### src/rtl/keymap_translator_pkg.sv
// Shared types and constants for the layered keymap translator.
// Covers the FSM states, keymap layers, PS/2 scancodes and SPI flash opcodes.
package keymap_pkg;

    typedef enum logic [2:0] {
        ST_WAKE,
        ST_GAP,
        ST_IDLE,
        ST_CMD,
        ST_DATA,
        ST_WAIT,
        ST_REL
    } state_t;

    localparam logic [2:0] LAYER_BASE        = 3'd0;
    localparam logic [2:0] LAYER_SHIFT       = 3'd1;
    localparam logic [2:0] LAYER_ALTGR       = 3'd2;
    localparam logic [2:0] LAYER_ALTGR_SHIFT = 3'd3;
    localparam logic [2:0] LAYER_CTRL        = 3'd4;
    localparam logic [2:0] LAYER_EXT         = 3'd5;

    localparam logic [7:0] SC_E0     = 8'hE0;
    localparam logic [7:0] SC_F0     = 8'hF0;
    localparam logic [7:0] SC_LSHIFT = 8'h12;
    localparam logic [7:0] SC_RSHIFT = 8'h59;
    localparam logic [7:0] SC_LCTRL  = 8'h14;
    localparam logic [7:0] SC_ALT    = 8'h11;
    localparam logic [7:0] SC_CAPS   = 8'h58;

    localparam logic [7:0] OP_WAKE = 8'hAB;
    localparam logic [7:0] OP_READ = 8'h03;

    function automatic logic [2:0] pick_layer(input logic e0, input logic ctrl,
                                              input logic altgr, input logic eff_shift);
        if (e0)                     return LAYER_EXT;
        else if (ctrl)              return LAYER_CTRL;
        else if (altgr && eff_shift) return LAYER_ALTGR_SHIFT;
        else if (altgr)             return LAYER_ALTGR;
        else if (eff_shift)         return LAYER_SHIFT;
        else                        return LAYER_BASE;
    endfunction

    // Flash address wraps modulo 2^24.
    function automatic logic [23:0] entry_addr(input logic [23:0] base, input int unsigned ebytes,
                                               input logic [2:0] layer, input logic [6:0] code);
        logic [31:0] off;
        off = ({29'd0, layer} * 32'd128 + {25'd0, code}) * ebytes;
        return base + off[23:0];
    endfunction

endpackage

### src/rtl/keymap_translator_if.sv
// Scancode input, SPI byte engine and output byte stream of the keymap translator.
interface keymap_translator_if;
    logic [7:0] sc_data;
    logic       sc_valid;
    logic [7:0] spi_tx_data;
    logic       spi_start;
    logic [7:0] spi_rx_data;
    logic       spi_complete;
    logic       spi_ss;
    logic [7:0] out_data;
    logic       out_valid;
    logic       out_ready;

    modport slave (
        input  sc_data, sc_valid, spi_rx_data, spi_complete, out_ready,
        output spi_tx_data, spi_start, spi_ss, out_data, out_valid
    );

    modport master (
        output sc_data, sc_valid, spi_rx_data, spi_complete, out_ready,
        input  spi_tx_data, spi_start, spi_ss, out_data, out_valid
    );
endinterface

### src/rtl/keymap_translator_byte_fifo.sv
// Count-based synchronous FIFO; DEPTH must be a power of two (>= 2).
// A push on a full FIFO is accepted only when a pop happens in the same cycle.
module byte_fifo #(
    parameter int WIDTH = 8,
    parameter int DEPTH = 4
) (
    input  logic                         clk100,
    input  logic                         rst_n,
    input  logic                         push,
    input  logic [WIDTH-1:0]             din,
    input  logic                         pop,
    output logic [WIDTH-1:0]             dout,
    output logic                         empty,
    output logic [$clog2(DEPTH+1)-1:0]   count
);
    localparam int AW = $clog2(DEPTH);
    localparam int CW = $clog2(DEPTH + 1);

    logic [WIDTH-1:0] mem [DEPTH];
    logic [AW-1:0]    wr_ptr, rd_ptr;
    logic             full, do_push, do_pop;

    assign empty   = (count == '0);
    assign full    = (count == CW'(DEPTH));
    assign do_pop  = pop && !empty;
    assign do_push = push && (!full || do_pop);
    assign dout    = mem[rd_ptr];

    always_ff @(posedge clk100 or negedge rst_n) begin
        if (!rst_n) begin
            wr_ptr <= '0;
            rd_ptr <= '0;
            count  <= '0;
        end else begin
            if (do_push) wr_ptr <= wr_ptr + 1'b1;
            if (do_pop)  rd_ptr <= rd_ptr + 1'b1;
            case ({do_push, do_pop})
                2'b10:   count <= count + 1'b1;
                2'b01:   count <= count - 1'b1;
                default: count <= count;
            endcase
        end
    end

    always_ff @(posedge clk100) begin
        if (do_push) mem[wr_ptr] <= din;
    end
endmodule

### src/rtl/keymap_translator.sv
// PS/2 scancode to character translator: tracks prefixes/modifiers, reads a
// multi-byte entry per make code from a layered keymap in SPI flash, queues the bytes.
module keymap_translator
    import keymap_pkg::*;
#(
    parameter logic [23:0] TABLE_BASE  = 24'h008000,
    parameter int          ENTRY_BYTES = 8,
    parameter int          SC_DEPTH    = 4,
    parameter int          OUT_DEPTH   = 16,
    parameter int          WAKE_GAP    = 400
) (
    input  logic                 clk100,
    input  logic                 rst_n,
    keymap_translator_if.slave   bus,
    output logic [4:0]           mods,
    output logic                 overflow
);
    localparam int SCW = $clog2(SC_DEPTH + 1);
    localparam int OCW = $clog2(OUT_DEPTH + 1);
    localparam int GW  = $clog2(WAKE_GAP + 1);

    state_t          state;
    logic            e0, brk, caps, ctrl, altgr, shift;
    logic [23:0]     addr;
    logic [1:0]      cmd_idx;
    logic            woke;
    logic [4:0]      n_rx;
    logic [GW-1:0]   gap_cnt;
    logic            ss_q, start_q;
    logic [7:0]      tx_q;

    logic [7:0]      sc_head, out_head;
    logic            sc_empty, out_empty, sc_pop, sc_full, sc_drop;
    logic [SCW-1:0]  sc_count;
    logic [OCW-1:0]  out_count;
    logic            out_push, out_pop, out_full, out_full_next, rx_end;

    byte_fifo #(.WIDTH(8), .DEPTH(SC_DEPTH)) u_sc_fifo (
        .clk100(clk100), .rst_n(rst_n),
        .push(bus.sc_valid), .din(bus.sc_data), .pop(sc_pop),
        .dout(sc_head), .empty(sc_empty), .count(sc_count)
    );

    byte_fifo #(.WIDTH(8), .DEPTH(OUT_DEPTH)) u_out_fifo (
        .clk100(clk100), .rst_n(rst_n),
        .push(out_push), .din(bus.spi_rx_data), .pop(out_pop),
        .dout(out_head), .empty(out_empty), .count(out_count)
    );

    assign sc_pop   = (state == ST_IDLE) && !sc_empty;
    assign sc_full  = (sc_count == SCW'(SC_DEPTH));
    assign sc_drop  = bus.sc_valid && sc_full && !sc_pop;
    assign rx_end   = (bus.spi_rx_data == 8'h00) || (bus.spi_rx_data == 8'hFF);
    assign out_push = (state == ST_DATA) && bus.spi_complete && !rx_end;
    assign out_pop  = bus.out_ready && !out_empty;
    assign out_full = (out_count == OCW'(OUT_DEPTH));
    // Occupancy after this cycle's push, used to decide on the next start a cycle early.
    assign out_full_next = (out_count == OCW'(OUT_DEPTH - 1)) && !out_pop;

    assign bus.spi_tx_data = tx_q;
    assign bus.spi_start   = start_q;
    assign bus.spi_ss      = ss_q;
    assign bus.out_data    = out_head;
    assign bus.out_valid   = !out_empty;
    assign mods            = {e0, caps, ctrl, altgr, shift};

    always_ff @(posedge clk100 or negedge rst_n) begin
        if (!rst_n) begin
            state    <= ST_WAKE;
            ss_q     <= 1'b1;
            start_q  <= 1'b0;
            tx_q     <= '0;
            e0       <= 1'b0;
            brk      <= 1'b0;
            caps     <= 1'b0;
            ctrl     <= 1'b0;
            altgr    <= 1'b0;
            shift    <= 1'b0;
            addr     <= '0;
            cmd_idx  <= '0;
            woke     <= 1'b0;
            n_rx     <= '0;
            gap_cnt  <= '0;
            overflow <= 1'b0;
        end else begin
            start_q <= 1'b0;
            if (sc_drop) overflow <= 1'b1;
            case (state)
                ST_WAKE: begin
                    if (!woke) begin
                        woke    <= 1'b1;
                        ss_q    <= 1'b0;
                        start_q <= 1'b1;
                        tx_q    <= OP_WAKE;
                    end else if (bus.spi_complete) begin
                        ss_q    <= 1'b1;
                        gap_cnt <= '0;
                        state   <= ST_GAP;
                    end
                end
                ST_GAP: begin
                    if (gap_cnt == GW'(WAKE_GAP - 1)) state <= ST_IDLE;
                    else gap_cnt <= gap_cnt + 1'b1;
                end
                ST_IDLE: begin
                    if (sc_pop) begin
                        if (sc_head == SC_E0) begin
                            e0 <= 1'b1;
                        end else if (sc_head == SC_F0) begin
                            brk <= 1'b1;
                        end else begin
                            e0  <= 1'b0;
                            brk <= 1'b0;
                            if (sc_head == SC_LSHIFT || sc_head == SC_RSHIFT) begin
                                shift <= !brk;
                            end else if (sc_head == SC_LCTRL) begin
                                ctrl <= !brk;
                            end else if (sc_head == SC_ALT && e0) begin
                                altgr <= !brk;
                            end else if (sc_head == SC_CAPS) begin
                                if (!brk) caps <= !caps;
                            end else if (!brk && !sc_head[7]) begin
                                addr    <= entry_addr(TABLE_BASE, ENTRY_BYTES,
                                                      pick_layer(e0, ctrl, altgr, shift ^ caps),
                                                      sc_head[6:0]);
                                ss_q    <= 1'b0;
                                start_q <= 1'b1;
                                tx_q    <= OP_READ;
                                cmd_idx <= '0;
                                state   <= ST_CMD;
                            end
                        end
                    end
                end
                ST_CMD: begin
                    if (bus.spi_complete) begin
                        start_q <= 1'b1;
                        if (cmd_idx == 2'd3) begin
                            tx_q  <= 8'h00;
                            n_rx  <= '0;
                            state <= ST_DATA;
                        end else begin
                            cmd_idx <= cmd_idx + 1'b1;
                            case (cmd_idx)
                                2'd0:    tx_q <= addr[23:16];
                                2'd1:    tx_q <= addr[15:8];
                                default: tx_q <= addr[7:0];
                            endcase
                        end
                    end
                end
                ST_DATA: begin
                    if (bus.spi_complete) begin
                        if (rx_end || (n_rx + 5'd1 == 5'(ENTRY_BYTES))) begin
                            ss_q  <= 1'b1;
                            state <= ST_REL;
                        end else begin
                            n_rx <= n_rx + 5'd1;
                            if (out_full_next) begin
                                state <= ST_WAIT;
                            end else begin
                                start_q <= 1'b1;
                                tx_q    <= 8'h00;
                            end
                        end
                    end
                end
                ST_WAIT: begin
                    if (!out_full) begin
                        start_q <= 1'b1;
                        tx_q    <= 8'h00;
                        state   <= ST_DATA;
                    end
                end
                ST_REL:  state <= ST_IDLE;
                default: state <= ST_WAKE;
            endcase
        end
    end
endmodule

### src/flat_wrapper.sv
// flat-port wrapper written by rule: the top's interface ports become plain ports
module keymap_translator_flat import keymap_pkg::*;
#(
    parameter logic [23:0] TABLE_BASE  = 24'h008000,
    parameter int          ENTRY_BYTES = 8,
    parameter int          SC_DEPTH    = 4,
    parameter int          OUT_DEPTH   = 16,
    parameter int          WAKE_GAP    = 400
)
  (clk100, rst_n, mods, overflow, bus_sc_data, bus_sc_valid, bus_spi_rx_data, bus_spi_complete, bus_out_ready, bus_spi_tx_data, bus_spi_start, bus_spi_ss, bus_out_data, bus_out_valid);
  keymap_translator_if bus_i ();
  input  logic clk100;
  input  logic rst_n;
  output logic [4:0] mods;
  output logic overflow;
  input wire logic [$bits(bus_i.sc_data)-1:0] bus_sc_data;
  input wire logic [$bits(bus_i.sc_valid)-1:0] bus_sc_valid;
  input wire logic [$bits(bus_i.spi_rx_data)-1:0] bus_spi_rx_data;
  input wire logic [$bits(bus_i.spi_complete)-1:0] bus_spi_complete;
  input wire logic [$bits(bus_i.out_ready)-1:0] bus_out_ready;
  output wire logic [$bits(bus_i.spi_tx_data)-1:0] bus_spi_tx_data;
  output wire logic [$bits(bus_i.spi_start)-1:0] bus_spi_start;
  output wire logic [$bits(bus_i.spi_ss)-1:0] bus_spi_ss;
  output wire logic [$bits(bus_i.out_data)-1:0] bus_out_data;
  output wire logic [$bits(bus_i.out_valid)-1:0] bus_out_valid;
  assign bus_i.sc_data = bus_sc_data;
  assign bus_i.sc_valid = bus_sc_valid;
  assign bus_i.spi_rx_data = bus_spi_rx_data;
  assign bus_i.spi_complete = bus_spi_complete;
  assign bus_i.out_ready = bus_out_ready;
  assign bus_spi_tx_data = bus_i.spi_tx_data;
  assign bus_spi_start = bus_i.spi_start;
  assign bus_spi_ss = bus_i.spi_ss;
  assign bus_out_data = bus_i.out_data;
  assign bus_out_valid = bus_i.out_valid;
  keymap_translator #(.TABLE_BASE(TABLE_BASE), .ENTRY_BYTES(ENTRY_BYTES), .SC_DEPTH(SC_DEPTH), .OUT_DEPTH(OUT_DEPTH), .WAKE_GAP(WAKE_GAP)) u_core (.clk100(clk100), .rst_n(rst_n), .bus(bus_i), .mods(mods), .overflow(overflow));
endmodule
### config.mk
export PLATFORM = ihp-sg13g2
export DESIGN_NAME = keymap_translator_flat
export DESIGN_NICKNAME = d
export VERILOG_FILES = /design/src/rtl/keymap_translator_pkg.sv /design/src/rtl/keymap_translator_if.sv /design/src/rtl/keymap_translator_byte_fifo.sv /design/src/rtl/keymap_translator.sv /design/src/flat_wrapper.sv
export SDC_FILE = /design/constraint.sdc
export NUM_CORES = 1
export LEC_CHECK = 0
export ABC_CLOCK_PERIOD_IN_PS = 1600
export BUFFER_PORTS_ARGS = -buffer_cell sg13g2_buf_2
export CELL_PAD_IN_SITES_DETAIL_PLACEMENT = 0
export CELL_PAD_IN_SITES_GLOBAL_PLACEMENT = 2
export CORE_ASPECT_RATIO = 0.5
export CORE_MARGIN = 22
export CORE_UTILIZATION = 41
export DETAILED_ROUTE_END_ITERATION = 10
export PLACE_DENSITY = 0.83
export SLEW_MARGIN = 20
export SYNTH_ARGS = -nofsm -noshare
export SYNTH_HDL_FRONTEND = slang
export SYNTH_SLANG_ARGS = --single-unit
### constraint.sdc
create_clock -name clk100 -period 1.6 [get_ports clk100]
set_input_delay 0.08 -clock clk100 [delete_from_list [all_inputs] [get_ports clk100]]
set_output_delay 0.08 -clock clk100 [all_outputs]
set_load 0.05 [all_outputs]
==> results, run 1 <==
- For the pin with the worst max-slew slack, the measured transition is 0.298 ns.
- The leakage power total is 1710 nW.
- The die covers 71600 um^2.
- The proportion of netlist area held by the largest area contributor is 55.6%.
- The row count is 41.
- The final number of max-transition violations was 0.
- The chip height is 200 um.
- The proportion of synthesized chip area in sequential cells is 55.6%.
- The worst setup path is of the reg -> reg kind.
- The final setup slack of the worst path is -0.0284 ns.
- The root buffer cell is sg13g2_buf_16.
- The iteration-0 DRC count of the detailed router is 224.
- The post-place instance area is 21800 um^2.
- The repair_antennas step left the layout with diodes totalling 0.
- The logic depth of the worst register-to-register path is 9.
- The worst hold path begins at bus_sc_data[5].
- The routed length on Metal3 is 14.9 mm.
- Summed over all layers, the global routing overflow is 0.
- The terminating pin of the worst hold path is u_core.u_sc_fifo.mem[2][5]$_DFFE_PP_.
- The nature of the critical path endpoint is a register.
- The design received a total of 0 well taps at floorplan.
- The number of vias per cell is 6.07.
- The number of flip-flops and latches in the synthesized netlist is 228.
- VDD sags by at most 0.00936 V.
- The final wirelength is 33.6 mm.
- Per report_power, the clock group accounts for 23.2% of the total.
- The number of global-route vias before repair is 7569.
- In the routed design, unresolved DRC markers number 0.
- In the final design database the tool counted 1149 nets.
- After floorplanning, the core was sized to cover 48400 um^2.
- The first element of the critical path is u_core.u_sc_fifo.rd_ptr[0]$_DFFE_PN0P_.
- The floorplan step set the die width to 357 um.
- The cell family with the largest share of critical-path delay is compound AO/OA/AOI/OAI gates.
- The clock arrives with 0.00412 ns of skew.
- Of the total synthesized cell area, the portion taken by XOR and XNOR cells is 2.17%.
- The worst endpoint data arrival time is 1.77 ns.
- The flow ran to the end, but the final reports show violations.
- Summed over all nets, wire length on Metal4 after detailed routing comes to 216 um.
- The routed design could run at a clock period as short as 1.63 ns.
- The type of origin of the critical path is a register.
- Ranked by total cell area, the synthesized netlist is headed by sg13g2_dfrbpq_1 56%, sg13g2_mux2_1 16%, sg13g2_mux4_1 9.1%, sg13g2_buf_2 1.7%, sg13g2_nor2_1 1.7%.
- The flip-flop cell with the highest count after synthesis is sg13g2_dfrbpq_1.
- The maximum level of the CTS H-tree is 3.
- The largest individual stage delay along the critical path comes from the cell sg13g2_mux4_1.
- Summed over all failing endpoints, the final setup total negative slack is -0.0776 ns.
- The first TritonRoute pass finished after 4 iterations.
- The worst hold-check path type is in -> reg.
- In this run the tool buffered the top-level ports with 45 buffer cells.
- At the end of the flow the core is filled with cells to 49.2%.
- The highest metal layer used by the detailed router is Metal4.
- The initial antenna violation count was 0.
- The clock drives 228 sinks.
- The count of cells in the finished layout, fillers not included, comes to 1130.
- Across every metal layer, demand over resource in global routing totals 6.21%.
- For this run, the number of Yosys warnings is 1.
- Summing the areas of all compound-gate instances in the mapped netlist gives 3.26% of the synthesized area.
- The slack of the worst reg-to-reg path is -0.03 ns.
- Counting instances in the post-synthesis netlist gives the leading cell types as 228 x sg13g2_dfrbpq_1, 177 x sg13g2_mux2_1, 48 x sg13g2_mux4_1, 47 x sg13g2_nor2_1, 39 x sg13g2_buf_1.
- The signed area change from the synthesized netlist to the final layout is 18.8%.
- Max-cap violations in this run came to 0.
- The switching share of power is 23.7%.
- For this design the total switching power over the nets is 5.63 mW.
- The I/O pin count is 46.
- The multiplexer area fraction after synthesis is 25.3%.
- Detailed routing inserted a total of 6858 vias.
- The largest driver fanout on the critical path is 8.
- Setup repair after global routing could not meet its margin everywhere.
- The post-detailed-route count of antenna-violating nets is 0.
- The clock insertion delay at the later pin of the skew report is 0.26 ns.
- The post-synthesis cell area is 20100 um^2.
- The starting utilization of the core area is 41.5%.
- The number of buffers and inverters on the critical path is 3.
- Derived from the worst setup path, the maximum achievable clock frequency is 0.614 GHz.
- The largest family of logic cells by synthesized area is multiplexers.
- The fraction of the cycle the final worst path needs is 102%.
- The clock transition at the registers of the reported paths is 0.02 ns.
- The startpoint of the lowest-slack register-to-register path is u_core.u_sc_fifo.rd_ptr[0]$_DFFE_PN0P_.
- The required time reported for the critical path endpoint is 1.74 ns.
- The finished cells cover 23800 um^2.
- The final reports fail on setup timing.
- The total power divided by cell area is 996 nW/um^2.
- The cell count after synthesis came out at 854.
- The final count of hold timing violations is 0.
- The clock tree from TritonCTS is done.
- In this run, placement finished with an instance count of 1077.
- The max-fanout violation count came to 0.
- For this block, wires on Metal2 add up to 18.4 mm.
- Registers are responsible for 49.8% of the overall power.
- Walking the worst path, the cells encountered are buf_8 > mux4_1 > nand2b_1 > a21o_1 > a221oi_1 > buf_2 > a221oi_1 > buf_2 > mux2_1.
- The synthesized netlist devotes 8.79% of its cell area to simple gates.
- The first global-routing pass estimated 52.4 mm of wire.
- The dominant cell by count in the synthesized netlist is sg13g2_dfrbpq_1.
- The worst hold path stage count is 2.
- Summed over all instances, the cell type with the most area after synthesis is sg13g2_dfrbpq_1.
- The largest net degree at the start of global routing is 9.
- The average instance in the mapped netlist occupies 23.5 um^2.
- The number of distinct library cells after synthesis is 41.
- After legalization and detailed placement, the total HPWL measured 24.8 mm.
- The average detailed-routed wire length per instance is 29.7 um.
- The share of cells above drive strength 1 is 12.7%.
- The internal power is 18.1 mW.
- The share of total power dissipated in combinational logic is 26.9%.
- The delay contributed by the slowest stage of the critical path is 0.24 ns.
- The clock passes through at most 3 buffers.
- At the placement stage, the worst setup path has a slack of -0.0885 ns.
- The worst slew slack as a fraction of its limit is 88.1%.
- The worst register-to-register path ends at u_core.bus.spi_tx_data[0]$_DFFE_PN0P_.
- The number of CTS-inserted buffers is 38.
- The final RePlAce weighted congestion is 0.474.
- Setup violations remaining at the end of the flow were counted as 4.
layout by cell type (no fill, tap or decap), drive strengths merged:
| master | count |
|---|---|
| dfrbpq | 228 |
| buf | 200 |
| mux2 | 179 |
| tiehi | 160 |
| nor2 | 50 |
| mux4 | 48 |
| o21ai | 30 |
| nand2 | 29 |
| inv | 26 |
| nand3 | 19 |
| nand4 | 16 |
| xnor2 | 16 |
| and2 | 16 |
| xor2 | 14 |
| a21oi | 12 |
| nor4 | 11 |
| nor3 | 10 |
| or2 | 10 |
| a21o | 9 |
| a22oi | 8 |
| nand2b | 8 |
| nor2b | 6 |
| a221oi | 5 |
| nand3b | 5 |
| and4 | 4 |
| and3 | 4 |
| or3 | 3 |
| dlygate4sd3 | 3 |
| or4 | 1 |
power by group through the flow:
stage          Clock [mW]  Combinational (mW)  Sequential (mW)
2_1_floorplan           0                5.13             11.6
3_3_place_gp            0                6.22             11.9
3_5_place_dp            0                6.32             11.9
4_1_cts              5.58                6.41             11.9
5_1_grt              5.80                6.91             12.0
6_report             5.52                6.40             11.8
metrics by stage:
| step | power, mW | hold WS (ns) |
|---|---|---|
| CTS | 23.8 | 0.00557 |
| global placement | 18.1 | 0.273 |
| detailed placement | 18.2 | 0.272 |
| finish | 23.8 | 0.0389 |
| global route | 24.7 | 0.00210 |
| floorplan | 16.7 | 0.177 |
repair_timing:
action | CTS | global route
cloned | 0 | 0
setup buffers | 4 | 7
endpoints found under the setup margin | 18 | 37
hold endpoints to repair | 0 | 3
pin swaps | 3 | 8
hold buffers | 0 | 3
gates resized for setup | 8 | 11
routing by layer:
layer | vias up | track usage (%)
Metal5 | - | 0
Metal4 | 0 | 0
Metal3 | 42 | 10.2
Metal2 | 3146 | 15.1
Metal1 | 3670 | -
cells by family (layout without fill, tap and decap cells):
group,Yosys count,count (layout)
flops,228,228
mux,227,227
simple gates,192,192
buf+inv,112,229
compound gates,64,64
xor+xnor,30,30
other cells,1,160
sequential cells by signal (all words and copies together), names as in the netlist, 4 cells and up:
signal,cells
u_core.u_out_fifo.count,5
u_core.gap_cnt,9
u_core.addr,11
u_core.n_rx,5
u_core.u_out_fifo.rd_ptr,4
u_core.u_out_fifo.wr_ptr,4
u_core.u_sc_fifo.mem,32
u_core.bus.spi_tx_data,8
u_core.u_out_fifo.mem,128
cell type report:
| type | instances | area (um^2) |
|---|---|---|
| clock buffer | 41 | 1860 |
| clock inverter | 1 | 10.9 |
| fill | 2608 | 24600 |
| inverter | 25 | 142 |
| multi-input combinational | 513 | 7940 |
| sequential | 228 | 11200 |
| tie | 160 | 1160 |
| timing repair buffer | 162 | 1560 |
worst max path at each step:
stage | to | slack [ns] | cells past startpoint
2_1_floorplan | u_core.addr[4]$_DFFE_PN0P_ | 0.05 | 10
3_3_place_gp | u_core.bus.spi_tx_data[0]$_DFFE_PN0P_ | -0.04 | 9
3_5_place_dp | u_core.addr[9]$_DFFE_PN0P_ | -0.09 | 9
4_1_cts | u_core.bus.spi_tx_data[0]$_DFFE_PN0P_ | -0.03 | 9
5_1_grt | u_core.bus.spi_tx_data[0]$_DFFE_PN0P_ | -0.13 | 9
6_report | u_core.bus.spi_tx_data[0]$_DFFE_PN0P_ | -0.03 | 9
(Power assumes the default switching activity.)
==> run 2, diff against run 1 <==
Settings changed: CORE_UTILIZATION 41 to 40, PLACE_DENSITY 0.83 to 0.82.
==> results, run 2 (synthesis results as in run 1) <==
- The Metal4 layer usage reported by global route is 0%.
- The sequential fraction of design power is 49.6%.
- The worst setup path is captured at a register.
- Of all nets on the critical path, the largest fanout is 8.
- The maximum level of the CTS H-tree is 3.
- The worst endpoint data arrival time is 1.77 ns.
- The total number of clock tree sinks is 228.
- The final count of hold timing violations is 0.
- Setup repair after global routing could not meet its margin everywhere.
- The total power divided by cell area is 998 nW/um^2.
- The maximum clock path buffer count is 3.
- The worst slew slack as a fraction of its limit is 80.3%.
- The checks that failed: setup timing.
- The number of global-route vias before repair is 7522.
- The horizontal die dimension is 361 um.
- The final setup slack of the worst path is -0.0366 ns.
- The worst hold-check path type is in -> reg.
- The final layout contains 1160 nets.
- The total global routing track utilization is 5.92%.
- The flow ran to the end, but the final reports show violations.
- The number of buffers and inverters on the critical path is 5.
- The critical hold path startpoint is bus_sc_data[1].
- In the finished design, the share of the clock period the worst path needs comes to 102%.
- The post-detailed-route count of antenna-violating nets is 0.
- In this run, CTS created clock tree buffers numbering 38.
- Entering global routing, the biggest net connects 9 pins.
- Summing all multi-input logic gate instances after layout gives 7960 um^2.
- Registers take 11200 um^2.
- The area of all placed cells without fillers is 23900 um^2.
- The startpoint of the lowest-slack register-to-register path is u_core.u_sc_fifo.rd_ptr[0]$_DFFE_PN0P_.
- The first global-routing pass estimated 51.8 mm of wire.
- In this design, the stage delay of the slowest critical-path cell is 0.24 ns.
- For this configuration, the core starts out at a cell density of 41.0%.
- The die is 202 um tall.
- The register with the most flip-flops is u_core.u_out_fifo.mem.
- For the pin with the worst max-slew slack, the measured transition is 0.493 ns.
- After detailed routing, the number of remaining DRC violations is 0.
- The row count is 41.
- The largest registers in the layout are u_core.u_out_fifo.mem (128), u_core.u_sc_fifo.mem (32), u_core.addr (11).
- Tracing the worst setup path back leads to its startpoint at u_core.u_sc_fifo.rd_ptr[0]$_DFFE_PN0P_.
- The average detailed-routed wire length per instance is 29.2 um.
- The well tap count is 0.
- The final number of max-transition violations is 0.
- The number of flip-flops in the largest register is 128.
- The final setup skew is 0.00324 ns.
- The start-to-end type of the worst setup path is reg -> reg.
- The max-fanout violation count is 0.
- Data on the critical path is required at its endpoint by 1.74 ns.
- After clock tree synthesis, the clock-pin slew on the worst setup and hold paths is 0.02 ns.
- The count of vias placed by the detailed router is 6801.
- The die covers 73000 um^2.
- The layer with the highest usage is Metal2.
- In this run switching power makes up 23.7% of total power.
- In this design, the largest share of critical-path delay is due to buffers and inverters.
- Fill cells in the final layout number 2653.
- Max-cap violations in this run came to 0.
- The clock insertion delay at the later pin of the skew report is 0.26 ns.
- In this run the clock root is driven by a sg13g2_buf_16.
- Leaving out fill and tap cells, the most frequent cells in the layout are 226 x sg13g2_dfrbpq_1, 177 x sg13g2_mux2_1, 160 x sg13g2_tiehi.
- In the global route stage, Metal2 resource usage came out at 14.5%.
- The power dissipated by switching net loads is 5.66 mW.
- The number of antenna diodes in the final layout is 0.
- The final RePlAce weighted congestion is 0.472.
- At the end of the flow the core is filled with cells to 48.9%.
- In the routed layout, each cell is associated on average with a via count of 5.96.
- The leakage power total is 1740 nW.
- The clock network burns 23.0% of the power.
- The clock tree from TritonCTS is done.
- For this block, the routed nets add up to 33.3 mm of wire.
- Relative to the synthesized area, the layout overhead comes to 19.3%.
- The total power after layout is 23.9 mW.
- The highest-delay cell along the critical path is sg13g2_mux4_1.
- The core box area is 49000 um^2.
- Across the VDD grid, the largest voltage drop is 0.0101 V.
- The fraction of Metal3 tracks used by global routing is 9.70%.
- The relative contribution of combinational cells to total power is 27.4%.
- The post-route netlist has 13.0% of its cells at a drive strength greater than 1.
- Based on the critical path, the design can be clocked at up to 0.611 GHz.
- The iteration-0 DRC count of the detailed router is 197.
- The minimum clock period after layout is 1.64 ns.
- The library cell used most frequently in the layout, excluding fill and tap cells, is sg13g2_dfrbpq_1.
- The HPWL after detailed placement is 24.5 mm.
- In this run the count of I/O pins placed on the die edge is 46.
- The internal power is 18.2 mW.
- The aggregate global routing overflow is 0.
- The first TritonRoute pass finished after 6 iterations.
- The initial antenna violation count is 0.
- In this design, the critical path's most frequently occurring cell is sg13g2_buf_2.
- The signal on the critical path passes through buf_8 > mux4_1 > and2_2 > o21ai_1 > a221oi_1 > buf_2 > buf_2 > nor4_2 > buf_2 > buf_8 > mux2_2.
- Setup violations remaining at the end of the flow were counted as 12.
- The type of origin of the critical path is a register.
- The count of buffers from port buffering is 45.
- The placed instances occupy a cell area of 21800 um^2.
-- run 2: cell count changes in the layout (fill, tap and decap cells not counted), moves of 2 or more --
cell	before	now
sg13g2_nor4_1	10	8
sg13g2_buf_4	11	13
sg13g2_nor4_2	1	3
sg13g2_buf_1	75	84
-- run 2: final timing paths --
| kind | end | slack [ns] | cells after the start |
|---|---|---|---|
| worst max-delay path | u_core.addr[12]$_DFFE_PN0P_ | -0.04 | 11 |
| worst min-delay path | u_core.u_sc_fifo.mem[3][1]$_DFFE_PP_ | 0.04 | 2 |
| worst max register to register | u_core.addr[12]$_DFFE_PN0P_ | -0.04 | 11 |
| worst min register to register | u_core.overflow$_DFFE_PN0P_ | 0.28 | 1 |
| max in group asynchronous | u_core.gap_cnt[8]$_DFFE_PN0P_ | 0.96 | 3 |
| min in group asynchronous | u_core.brk$_DFFE_PN0P_ | 0.11 | 1 |
-- run 2: area by class of cell --
cell class,instances,share of cell area [%]
tie cells,160,4.85
repair buffers,173,6.85
clock buffers,41,7.77
flip-flops and latches,228,46.7
clock inverters,1,0.0455
inverters,25,0.591
multi-input cells,513,33.2
-- run 2: metrics by stage --
| step | hold slack [ns] | std cells | setup TNS [ns] | setup WS (ns) |
|---|---|---|---|---|
| after floorplan | 0.177 | 1013 | 0 | 0.0534 |
| after global placement | 0.273 | 1082 | -0.0502 | -0.0251 |
| after detailed placement | 0.280 | 1082 | -0.197 | -0.0567 |
| after CTS | 0.000371 | 1130 | -0.0381 | -0.0191 |
| after global routing | 0.00949 | 1141 | -1.47 | -0.109 |
| final | 0.0412 | 1141 | -0.250 | -0.0366 |
-- run 2: power groups by stage --
stage	sequential [mW]	combinational, mW	clock (mW)
finish	11.9	6.55	5.50
global route	12.0	7.08	5.80
CTS	11.9	6.48	5.57
detailed placement	11.9	6.40	0
global placement	11.9	6.31	0
floorplan	11.6	5.13	0
-- run 2: repair_timing --
action | CTS | global route
setup buffers | 4 | 11
setup endpoints to repair | 18 | 80
pin swaps | 2 | 9
endpoints found under the hold margin | 7 | 0
resized for setup | 4 | 10
hold buffers | 3 | 0
-- run 2: per-layer routing --
layer / wire [um] / vias up
Metal4: 234 / 2
Metal1: - / 3674
Metal5: 3 / -
Metal3: 14500 / 47
Metal2: 18500 / 3078
==> run 3, diff against run 2 <==
Settings changed: REMOVE_ABC_BUFFERS from default to 1, TNS_END_PERCENT from default to 10.
==> results, run 3 (synthesis results as in run 1) <==
- The flow ran to the end, but the final reports show violations.
- The checks that failed: setup timing.
- The number of global-route vias before repair came to 7497.
- Setup repair after global routing could not meet its margin everywhere.
- The routed design uses 15.2 mm of Metal3 wire.
- The average detailed-routed wire length per instance is 30.1 um.
- For this block, the via count after detailed routing is 6822.
- The total number of clock tree sinks is 228.
- The number of clock buffers added by TritonCTS is 38.
- For this run the aggregate overflow at the end of global routing stands at 0.
- Relative to the synthesized area, the layout overhead comes to 18.6%.
- The minimum clock period after layout is 1.63 ns.
- The core utilization of the finished layout is 48.6%.
- The transition time of the tightest slew-check pin is 0.503 ns.
- The first detailed-routing pass ran for 4 iterations.
- The register with the most flip-flops in the layout has 128 of them.
- Counting flops per register, the top entry is u_core.u_out_fifo.mem.
- TritonCTS built the clock tree.
- The number of cells on the worst reg-to-reg path is 9.
- The final count of hold timing violations came to 0.
- The routed design has 33.8 mm of wire.
- The clock passes through at most 3 buffers.
- STA classifies the critical path startpoint as a register.
- The slack of the worst reg-to-reg path is -0.03 ns.
- The total negative slack is -0.0622 ns.
- The iteration-0 DRC count of the detailed router is 289.
- Leaving out fill and tap cells, the most frequent cells in the layout are 225 x sg13g2_dfrbpq_1, 177 x sg13g2_mux2_1, 160 x sg13g2_tiehi.
- The horizontal die dimension is 361 um.
- The die area is 73000 um^2.
- The finished layout holds 1122 standard cells, fillers aside.
- The row count is 41.
- After layout, the worst setup slack is -0.0294 ns.
- The leakage power total is 1750 nW.
- The clock insertion delay at the later pin of the skew report is 0.26 ns.
- STA classifies the critical path endpoint as a register.
- The path class of the tightest hold or removal check is in -> reg.
- The final number of max-transition violations is 0.
- The count of placed standard cells including taps is 1074.
- In the routed design, unresolved DRC markers number 0.
- The capturing point of the worst reg2reg path is u_core.bus.spi_tx_data[0]$_DFFE_PN0P_.
- The starting utilization of the core area is 41.0%.
- The start-to-end type of the worst setup path is reg -> reg.
- The net count of the finished layout is 1141.
- From bottom edge to top edge, the die measures 202 um.
- The total power after layout is 23.8 mW.
- In this run the clock root is driven by a sg13g2_buf_16.
- For the worst setup path, the data required time is 1.74 ns.
- Data arrives at the worst endpoint at 1.77 ns.
- Clock skew on the completed layout was measured at 0.00704 ns.
- Buffers placed on the I/O ports in this run total 45.
- The HPWL after detailed placement is 25.3 mm.
- Entering global routing, the biggest net connects 9 pins.
- The Metal4 wire length is 360 um.
- The largest registers in the layout are u_core.u_out_fifo.mem (128), u_core.u_sc_fifo.mem (32), u_core.addr (11).
- For this design the ratio of total power to cell area is 999 nW/um^2.
- In this run the worst path has a maximum fanout of 7.
- The startpoint of the lowest-slack register-to-register path is u_core.u_sc_fifo.rd_ptr[0]$_DFFE_PN0P_.
- The total global routing track utilization is 6.00%.
- The destination of the critical timing path is u_core.bus.spi_tx_data[0]$_DFFE_PN0P_.
- In the final routing, the length of wire on Metal2 measures 18.2 mm.
- The fraction of the cycle the final worst path needs is 102%.
- Summing all non-filler instances in the final layout gives an area of 23800 um^2.
- Routability-driven placement finished with a final weighted congestion of 0.465.
- The worst vdd rail ir drop is 0.0115 V.
- The wire length of the first global-routing pass is 52.3 mm.
- The core box area is 49000 um^2.
- The worst slew slack as a fraction of its limit is 79.9%.
- The max-fanout violation count is 0.
- Leaving out fill and tap cells, the most frequent cell in the layout is sg13g2_dfrbpq_1.
- The flow inserted 0 tap cells.
- The post-detailed-route count of antenna-violating nets is 0.
- The I/O pin count is 46.
- After clock tree synthesis, the clock-pin slew on the worst setup and hold paths is 0.02 ns.
- The first element of the critical path is u_core.u_sc_fifo.rd_ptr[0]$_DFFE_PN0P_.
- The highest metal layer used by the detailed router is Metal4.
- The share of cells above drive strength 1 is 13.1%.
- The number of inserted diodes is 0.
- Across the run, the number of max-cap violations was 0.
- For this run, the top clock speed supported by timing is 0.614 GHz.
- The initial antenna violation count came to 0.
- In the routed layout, each cell is associated on average with a via count of 6.08.
- After filler insertion, the fill cell instance count of the layout stands at 2650.
- The number of failing setup endpoints in the final timing report is 3.
- The post-place instance area is 21800 um^2.
- The maximum level of the CTS H-tree is 3.
-- run 3: cell count changes in the layout (fill, tap and decap cells not counted), sizes merged --
cell | before | now
dlygate4sd3 | 3 | 0
buf | 211 | 195
-- run 3: area by class of cell --
type                            count  area, um^2  share of cell area [%]
Sequential cell                   228       11200                    46.9
Clock buffer                       41        1860                    7.81
Tie cell                          160        1160                    4.88
Multi-Input combinational cell    513        7950                    33.4
Timing Repair Buffer              154        1520                    6.38
Clock inverter                      1        10.9                  0.0457
Inverter                           25         142                   0.594
-- run 3: metrics by stage --
stage / hold WS [ns] / setup WS (ns)
after detailed placement: 0.280 / -0.0804
after CTS: 0.00261 / -0.0402
after global routing: 0.00769 / -0.144
after global placement: 0.270 / -0.0546
final: 0.0439 / -0.0294
after floorplan: 0.177 / -0.346
-- run 3: what timing repair did --
action / CTS / global route
setup endpoints to repair: 26 / 107
hold buffers: 0 / 0
gates resized for setup: 5 / 12
pin swaps: 3 / 6
setup buffers: 3 / 3
-- run 3: per-layer routing --
| metal | global-route usage [%] | vias to the layer above |
|---|---|---|
| Metal1 | - | 3643 |
| Metal3 | 9.96 | 51 |
| Metal2 | 14.5 | 3128 |
| Metal5 | 0 | - |
| Metal4 | 0 | 0 |
-- run 3: critical path, cell delays in order, from the launching register on --
cell and delay (ns):
sg13g2_dfrbpq_1 0.18, sg13g2_buf_8 0.10, sg13g2_mux4_1 0.28, sg13g2_nand2b_1 0.12
sg13g2_a21o_1 0.12, sg13g2_a221oi_1 0.18, sg13g2_buf_2 0.15, sg13g2_a221oi_1 0.11
sg13g2_buf_2 0.14, sg13g2_mux2_1 0.13
-- run 3: worst min-delay path by stage --
stage | from | endpoint | slack (ns) | cells past startpoint
final | bus_sc_data[7] | u_core.u_sc_fifo.mem[3][7]$_DFFE_PP_ | 0.04 | 2
after global routing | bus_sc_data[7] | u_core.u_sc_fifo.mem[3][7]$_DFFE_PP_ | 0.008 | 2
after CTS | bus_sc_data[7] | u_core.u_sc_fifo.mem[3][7]$_DFFE_PP_ | 0.003 | 2
after detailed placement | u_core.overflow$_DFFE_PN0P_ | u_core.overflow$_DFFE_PN0P_ | 0.28 | 1
after global placement | u_core.u_out_fifo.rd_ptr[3]$_DFFE_PN0P_ | u_core.u_out_fifo.rd_ptr[3]$_DFFE_PN0P_ | 0.27 | 1
after floorplan | rst_n | u_core.addr[10]$_DFFE_PN0P_ | 0.18 | 0
-- run 3: power by group --
group,internal [mW],switching [mW]
Clock,3.73,1.80
Sequential,10.9,0.958
Combinational,3.53,2.90
